<file path="src/rtl/mc_ctrl_fsm.sv">
// Multicycle main control FSM with built-in ALU-function decoder.
// Optional bne support is enabled by defining MC_CTRL_BNE_EN.
module mc_ctrl_fsm #(
  parameter int unsigned MEM_LAT = 0
) (
  input  logic       clk,
  input  logic       rst_n,
  input  logic [5:0] Op,
  input  logic [5:0] Funct,
  input  logic       Zero,
  output logic       IorD,
  output logic       MemWrite,
  output logic       IRWrite,
  output logic       RegDst,
  output logic       MemtoReg,
  output logic       RegWrite,
  output logic       ALUSrcA,
  output logic [1:0] ALUSrcB,
  output logic [1:0] PCSrc,
  output logic       PCEn,
  output logic [2:0] AluCon,
  output logic [3:0] State
);

  typedef enum logic [3:0] {
    StFetch  = 4'd0,
    StDecode = 4'd1,
    StMemAdr = 4'd2,
    StMemRd  = 4'd3,
    StMemWb  = 4'd4,
    StMemWr  = 4'd5,
    StRtEx   = 4'd6,
    StRtWb   = 4'd7,
    StBeqEx  = 4'd8,
    StAddiEx = 4'd9,
    StAddiWb = 4'd10,
    StJEx    = 4'd11
  } state_e;

  localparam logic [5:0] OpLw    = 6'b100011;
  localparam logic [5:0] OpSw    = 6'b101011;
  localparam logic [5:0] OpRtype = 6'b000000;
  localparam logic [5:0] OpBeq   = 6'b000100;
  localparam logic [5:0] OpAddi  = 6'b001000;
  localparam logic [5:0] OpJ     = 6'b000010;
`ifdef MC_CTRL_BNE_EN
  localparam logic [5:0] OpBne   = 6'b000101;
`endif

  localparam logic [3:0] LatMax = 4'(MEM_LAT);

  // Returns {supported, alu_control}; unsupported codes fall back to add.
  function automatic logic [3:0] funct_dec(input logic [5:0] f);
    case (f)
      6'b100000: return 4'b1010;
      6'b100010: return 4'b1110;
      6'b100100: return 4'b1000;
      6'b100101: return 4'b1001;
      6'b101010: return 4'b1111;
      default:   return 4'b0010;
    endcase
  endfunction

  state_e     state_q, state_d;
  logic [3:0] cnt_q, cnt_d;
  logic       is_sw_q, is_sw_d;
  logic [3:0] fdec;
`ifdef MC_CTRL_BNE_EN
  logic       bne_q, bne_d;
`endif

  assign fdec  = funct_dec(Funct);
  assign State = state_q;

  always_ff @(posedge clk or negedge rst_n) begin
    if (!rst_n) begin
      state_q <= StFetch;
      cnt_q   <= '0;
      is_sw_q <= 1'b0;
`ifdef MC_CTRL_BNE_EN
      bne_q   <= 1'b0;
`endif
    end else begin
      state_q <= state_d;
      cnt_q   <= cnt_d;
      is_sw_q <= is_sw_d;
`ifdef MC_CTRL_BNE_EN
      bne_q   <= bne_d;
`endif
    end
  end

  always_comb begin
    state_d = state_q;
    cnt_d   = cnt_q;
    is_sw_d = is_sw_q;
`ifdef MC_CTRL_BNE_EN
    bne_d   = bne_q;
`endif
    case (state_q)
      StFetch, StMemRd: begin
        if (cnt_q == LatMax) begin
          state_d = (state_q == StFetch) ? StDecode : StMemWb;
        end else begin
          cnt_d = cnt_q + 4'd1;
        end
      end
      StDecode: begin
        is_sw_d = (Op == OpSw);
`ifdef MC_CTRL_BNE_EN
        bne_d   = (Op == OpBne);
`endif
        case (Op)
          OpLw, OpSw: state_d = StMemAdr;
          OpRtype:    state_d = fdec[3] ? StRtEx : StFetch;
          OpBeq:      state_d = StBeqEx;
`ifdef MC_CTRL_BNE_EN
          OpBne:      state_d = StBeqEx;
`endif
          OpAddi:     state_d = StAddiEx;
          OpJ:        state_d = StJEx;
          default:    state_d = StFetch;
        endcase
      end
      StMemAdr: state_d = is_sw_q ? StMemWr : StMemRd;
      StRtEx:   state_d = StRtWb;
      StAddiEx: state_d = StAddiWb;
      default:  state_d = StFetch;
    endcase
    // The wait counter only ever counts within a single state visit.
    if (state_d != state_q) cnt_d = '0;
  end

  always_comb begin
    IorD     = 1'b0;
    MemWrite = 1'b0;
    IRWrite  = 1'b0;
    RegDst   = 1'b0;
    MemtoReg = 1'b0;
    RegWrite = 1'b0;
    ALUSrcA  = 1'b0;
    ALUSrcB  = 2'b00;
    PCSrc    = 2'b00;
    PCEn     = 1'b0;
    AluCon   = 3'b010;
    case (state_q)
      StFetch: begin
        ALUSrcB = 2'b01;
        IRWrite = (cnt_q == LatMax);
        PCEn    = (cnt_q == LatMax);
      end
      StDecode: ALUSrcB = 2'b11;
      StMemAdr: begin
        ALUSrcA = 1'b1;
        ALUSrcB = 2'b10;
      end
      StMemRd: IorD = 1'b1;
      StMemWb: begin
        MemtoReg = 1'b1;
        RegWrite = 1'b1;
      end
      StMemWr: begin
        IorD     = 1'b1;
        MemWrite = 1'b1;
      end
      StRtEx: begin
        ALUSrcA = 1'b1;
        AluCon  = fdec[2:0];
      end
      StRtWb: begin
        RegDst   = 1'b1;
        RegWrite = 1'b1;
      end
      StBeqEx: begin
        ALUSrcA = 1'b1;
        AluCon  = 3'b110;
        PCSrc   = 2'b01;
`ifdef MC_CTRL_BNE_EN
        PCEn    = Zero ^ bne_q;
`else
        PCEn    = Zero;
`endif
      end
      StAddiEx: begin
        ALUSrcA = 1'b1;
        ALUSrcB = 2'b10;
      end
      StAddiWb: RegWrite = 1'b1;
      StJEx: begin
        PCSrc = 2'b10;
        PCEn  = 1'b1;
      end
      default: ;
    endcase
    // Reset holds off every write strobe regardless of state.
    if (!rst_n) begin
      IRWrite  = 1'b0;
      PCEn     = 1'b0;
      MemWrite = 1'b0;
      RegWrite = 1'b0;
    end
  end

endmodule

</file>
<file path="config.mk">
export PLATFORM = asap7
export DESIGN_NAME = mc_ctrl_fsm
export DESIGN_NICKNAME = d
export VERILOG_FILES = /design/src/rtl/mc_ctrl_fsm.sv
export SDC_FILE = /design/constraint.sdc
export NUM_CORES = 1
export LEC_CHECK = 0
export ABC_AREA = 0
export BUFFER_PORTS_ARGS = -buffer_cell BUFx2_ASAP7_75t_R
export CAP_MARGIN = 10
export CORE_UTILIZATION = 50
export CORNER = BC
export CTS_CLUSTER_DIAMETER = 15
export DETAILED_ROUTE_END_ITERATION = 10
export PLACE_DENSITY = 0.8
export SYNTH_ARGS = -nofsm -noshare
export SYNTH_HDL_FRONTEND = slang
export SYNTH_SLANG_ARGS = --single-unit
</file>
<file path="constraint.sdc">
# times in ps, capacitances in fF
create_clock -name clk -period 228 [get_ports clk]
set_input_delay 68.4 -clock clk [delete_from_list [all_inputs] [get_ports clk]]
set_output_delay 68.4 -clock clk [all_outputs]
set_load 2 [all_outputs]
</file>
==> results of run 1 <==
-- power by group through the flow --
stage               sequential, uW  combinational [uW]  clock [uW]
floorplan                     57.5                 177           0
global placement              60.1                 245           0
detailed placement            60.3                 249           0
CTS                           58.1                 279        46.1
global route                  58.6                 314        49.0
finish                        58.1                 306        46.8
-- cells in the final DEF, fill, tap and decap left out, types with 2 or more instances in the layout --
cell	n
OR5x1	2
INVx2	2
BUFx6f	2
AO22x1	2
OR4x1	2
AO32x1	3
TIEHIx1	9
BUFx3	32
AND3x4	2
NAND3x1	2
NAND2x1	4
XOR2x2	4
BUFx2	28
INVx1	9
AO21x1	5
AND2x2	10
AND2x4	2
DFFASRHQNx1	9
OA21x2	2
NOR2x1	5
AND3x1	14
OR3x1	2
-- kinds of logic after synthesis --
logic type	count (synthesis)	share of synthesized area, %
compound gates	17	15.70
simple gates	51	39.98
xor+xnor	5	6.643
other cells	1	0.3623
buf+inv	17	9.058
flops	9	28.26
-- layer usage --
metal	track usage, %	vias to the layer above	wire length, um
M7	0	-	0
M4	3.431	23	43
M5	3.415	0	13
M1	-	476	-
M2	18.90	660	112
M3	18.34	127	180
M6	0	0	0
-- timing repair --
item,4_1_cts,5_1_grt
gates cloned,0,0
pin swaps,10,3
setup buffers,9,5
hold buffers,0,0
endpoints found under the setup margin,10,10
gates resized for setup,13,8
-- worst max-delay path, stage by stage (launching register included) --
cell,delay [ps]
DFFASRHQNx1,58
BUFx3,23
AND3x4,17
AO221x1,21
AND2x2,14
BUFx3,13
-- layout make-up --
cell class              instances  area [um^2]
clock buffers                   4       0.2916
well taps                      34       0.9914
fillers                        99        3.455
tie cells                       9       0.3937
flip-flops and latches          9        3.412
inverters                      13       0.7436
repair buffers                 59        4.957
multi-input cells              73        8.063
-- flip-flops by register name, indices dropped and copies added (netlist names) --
| register | cells |
|---|---|
| is_sw_q | 1 |
| cnt_q | 4 |
| State | 4 |
-- through the flow --
step	area [um^2]	worst slack, ps	TNS (ps)	power (uW)	instances
3_5_place_dp	16.53	3.884	0	309.0	183
2_1_floorplan	12.42	22.22	0	235.0	108
3_3_place_gp	16.53	6.496	0	305.6	183
4_1_cts	18.24	-14.20	-48.74	383.5	196
5_1_grt	18.85	-20.44	-100.5	422.0	201
6_report	18.85	-16.52	-69.26	410.5	201
-- how the worst max path moves through the flow --
stage / start / depth (start not counted) / to / slack (ps)
floorplan: State[2] / 4 / AluCon[2] / 22
global placement: Funct[2] / 6 / AluCon[0] / 6
detailed placement: Funct[2] / 6 / AluCon[0] / 4
CTS: State[2] / 5 / PCEn / -14
global route: State[2] / 5 / PCEn / -20
finish: State[2] / 5 / PCEn / -17
==> run metrics, run 1 <==
r2r setup slk 47 ps; first-pass GRT wire length 556 um; Synth Instances 100; PD cells between 20000 and 25000 nW/um^2; CTS max path bufs 2; die height approximately 6.9 um; Core Box Area about 22 um^2; mapped cell area roughly 12 um^2; WHS between 50 and 60 ps; Worst Tran Pin Value ~44 ps; DR iter-0 viols 23; worst path required time between 150 and 200 ps; Top FF cell, synth DFFASRHQNx1; drt pass-1 iters 2; CP Max Fanout 5; final worst-path cycle share 107.2%; area delta synth->final 56.16%; switching share of power between 40% and 50%; worst r2r path cells 5; Max IR drop VDD around 11 mV; root buf cell BUFx2; Synth top area share ~28%; die area roughly 48 um^2; H-tree Lvls 1; Inserted Diodes 0; hold crit path type in -> async; Rows 17; violated checks negative setup slack; Worst setup EP type output pin; Num Clock Sinks 9; number of nets in the layout between 150 and 200; status complete, but fails checks; Residual DRC 0; DP HPWL about 250 um; Mean Syn Cell Area roughly 0.12 um^2; post-layout minimum cycle time between 200 and 250 ps; vias after detailed routing 1286; reg2reg start State[2]; starting density of the core 54.12%; grt total ovfl 0; Startpoint Class flop; port bufs 33; worst setup margin -16.52 ps; count leader, synth AND3x1; Flop pwr share 14.2%; skew final 1.819 ps; worst-skew pair later-pin latency 30 ps; vias in the first global route about 1200; Crit Path Category reg -> out; largest net degree at the start of global routing 10; Setup violations, final 7; Netlist cell types 31; Final Hold Vio Count 0; leakage roughly 0.013 uW; TritonCTS buffer count 3; Clock Pin Slew Worst Setup and Hold Paths between 10 and 15 ps; sequential fraction of the synthesis area 28.26%; Layout Utilization between 80% and 90%; CTS tree built; number of register bits inferred by synthesis 9; overall global routing resource usage under 10%; Slew Limit Fails 0; final WL approximately 350 um; reg2reg end State[1]; worst relative slew slack between 80% and 90%; Data arrival, critical path around 180 ps; WL/cell around 1.7 um; Comb power frac 74.4%; Ys Warns 1; fraction of registers with async set or reset after synthesis 100.0%; share of layout cells above drive strength 1 a little under three fifths; Die X just under 7 um; Final ANT Viol Nets 0; Max-cap violations 0; synth top area cells DFFASRHQNx1 28%, AND3x1 12%, AND2x2 8.7%; cell accounting for the most synthesized area DFFASRHQNx1; vias per cell between 6 and 7; top post-synthesis cells by count 16 x AND3x1, 12 x AND2x2, 10 x INVx1, 9 x DFFASRHQNx1; Int Power about 240 uW; RSZ-0062 raised after global routing yes; routability congestion estimate ~0.5; NetSw between 150 and 200 uW; IO Pins 34; Clock Power Share between 10% and 20%; f_max between 4000 and 5000 MHz
No activity file was read; power rests on OpenSTA's default activity.
==> run 2, diff against run 1 <==
BUFFER_PORTS_ARGS = default   (was -buffer_cell BUFx2_ASAP7_75t_R)
CORE_UTILIZATION = 59   (was 50)
DONT_BUFFER_PORTS = 1   (was default)
PLACE_DENSITY = 0.77   (was 0.8)
REMOVE_ABC_BUFFERS = 1   (was default)
==> run metrics, run 2 (same netlist as run 1, synthesis figures left out) <==
Core Box Area around 19 um^2; routability congestion estimate between 0.5 and 0.6; worst path required time between 150 and 200 ps; Max-cap violations 0; vias after detailed routing 1041; fill count 88; first-pass GRT wire length 432 um; Critical Path Max Stage Delay between 50 and 60 ps; Worst Tran Pin Value a little over 40 ps; Die X around 6.5 um; Final ANT Viol Nets 0; IO Pins 34; drt pass-1 iters 2; CTS tree built; Critical path buffers and inverters 1; Slew Limit Fails 0; Final Hold Vio Count 0; grt total ovfl 0; violated checks negative setup slack; die height around 6.5 um; Setup violations, final 5; most frequent cells in the layout 16 x BUFx3, 14 x AND3x1, 10 x INVx1, 10 x AND2x2; Crit-path slowest cell DFFASRHQNx1; post-layout minimum cycle time 234.9 ps; Hold-fix buffers, CTS 0; Rows 16; Max IR drop VDD between 9 and 10 mV; reg2reg start State[2]; overall global routing resource usage a little under 8%; area delta synth->final 28.99%; worst-skew pair later-pin latency between 20 and 30 ps; starting density of the core 62.35%; vias per cell 6.547; die area about 43 um^2; CTS max path bufs 2; family with the most delay on the worst path flip-flops; share of layout cells above drive strength 1 40.94%; skew final around 1.7 ps; CP Max Fanout 5; post-place instance area approximately 14 um^2; leading cell type in the layout, fill and taps excluded BUFx3; crit-path cells BUFx3 -> NOR2x2 -> AND3x1 -> AO221x1 -> AND2x2; RSZ-0062 raised after global routing yes; Worst setup EP type output pin; status complete, but fails checks; port bufs 0; Startpoint Class flop; worst setup margin -6.945 ps; number of nets in the layout about 140; Crit Path Category reg -> out; r2r setup slk roughly 44 ps; Data arrival, critical path approximately 170 ps; WHS around 20 ps; post-route cell area 15.57 um^2; Num Clock Sinks 9; largest net degree at the start of global routing 14; leakage between 0.01 and 0.015 uW; Final Power 338.5 uW; root buf cell BUFx2; worst relative slew slack a little under 90%; hold crit path type in -> async; vias in the first global route just over 1000; Clock Pin Slew Worst Setup and Hold Paths ~13 ps; f_max around 4300 MHz; DR iter-0 viols 16; final worst-path cycle share 103.0%; worst r2r path cells 6; Inserted Diodes 0; TritonCTS buffer count 3; WL/cell roughly 1.7 um; H-tree Lvls 1; Residual DRC 0; DP HPWL a little over 200 um; final WL approximately 270 um; PD cells approximately 22000 nW/um^2; reg2reg end State[1]; Layout Utilization between 80% and 90%
## run 2: worst max-delay path by stage
stage,start,endpoint,slack (ps),cells after the start
after floorplan,State[2],AluCon[2],-7,4
after global routing,State[1],PCEn,-11,5
after global placement,State[1],RegWrite,21,4
after CTS,State[1],PCEn,-5,5
final,State[1],PCEn,-7,5
after detailed placement,State[1],RegWrite,21,4
## run 2: cell type report
cell class | count | area (um^2) | area share (%)
multi-input combinational | 73 | 8.004 | 51.40
sequential | 9 | 3.412 | 21.91
timing repair buffer | 19 | 1.837 | 11.80
tap | 32 | 0.9331 | 5.993
inverter | 13 | 0.6998 | 4.494
tie | 9 | 0.3937 | 2.528
clock buffer | 4 | 0.2916 | 1.873
## run 2: layer usage
metal  GRT usage, %  part of all wire (%)  wire, um  vias up
M7                0                     0         0        -
M1                -                     -         -      396
M3            17.25                    49       130       87
M2            14.56                    31        84      536
M5            1.844                   4.9        13        0
M4            4.900                    14        38       22
M6                0                     0         0        0
## run 2: stage by stage
stage,setup slack (ps),instances,setup TNS [ps]
floorplan,-6.600,104,-13.11
global placement,20.67,146,0
finish,-6.945,159,-19.11
global route,-11.39,159,-46.83
CTS,-5.098,159,-13.99
detailed placement,20.93,146,0
## run 2: report_power, final
part	internal, uW	switching [uW]	leakage, uW
registers	49.9	9.24	0.000919
logic	120	116	0.00909
clock network	23.2	20.3	0.000174
total	193	145	0.0102
## run 2: what timing repair did
| item | in CTS | in global routing |
|---|---|---|
| setup buffers | 9 | 0 |
| pin swaps | 7 | 3 |
| setup endpoints to repair | 6 | 9 |
| gates resized for setup | 5 | 6 |
## run 2: worst register-to-register path: cells and delay by family (launching register included)
kind,cells,stage delay [ps]
DFF,1,54
buffers and inverters,3,39
and+or+nand+nor,3,79
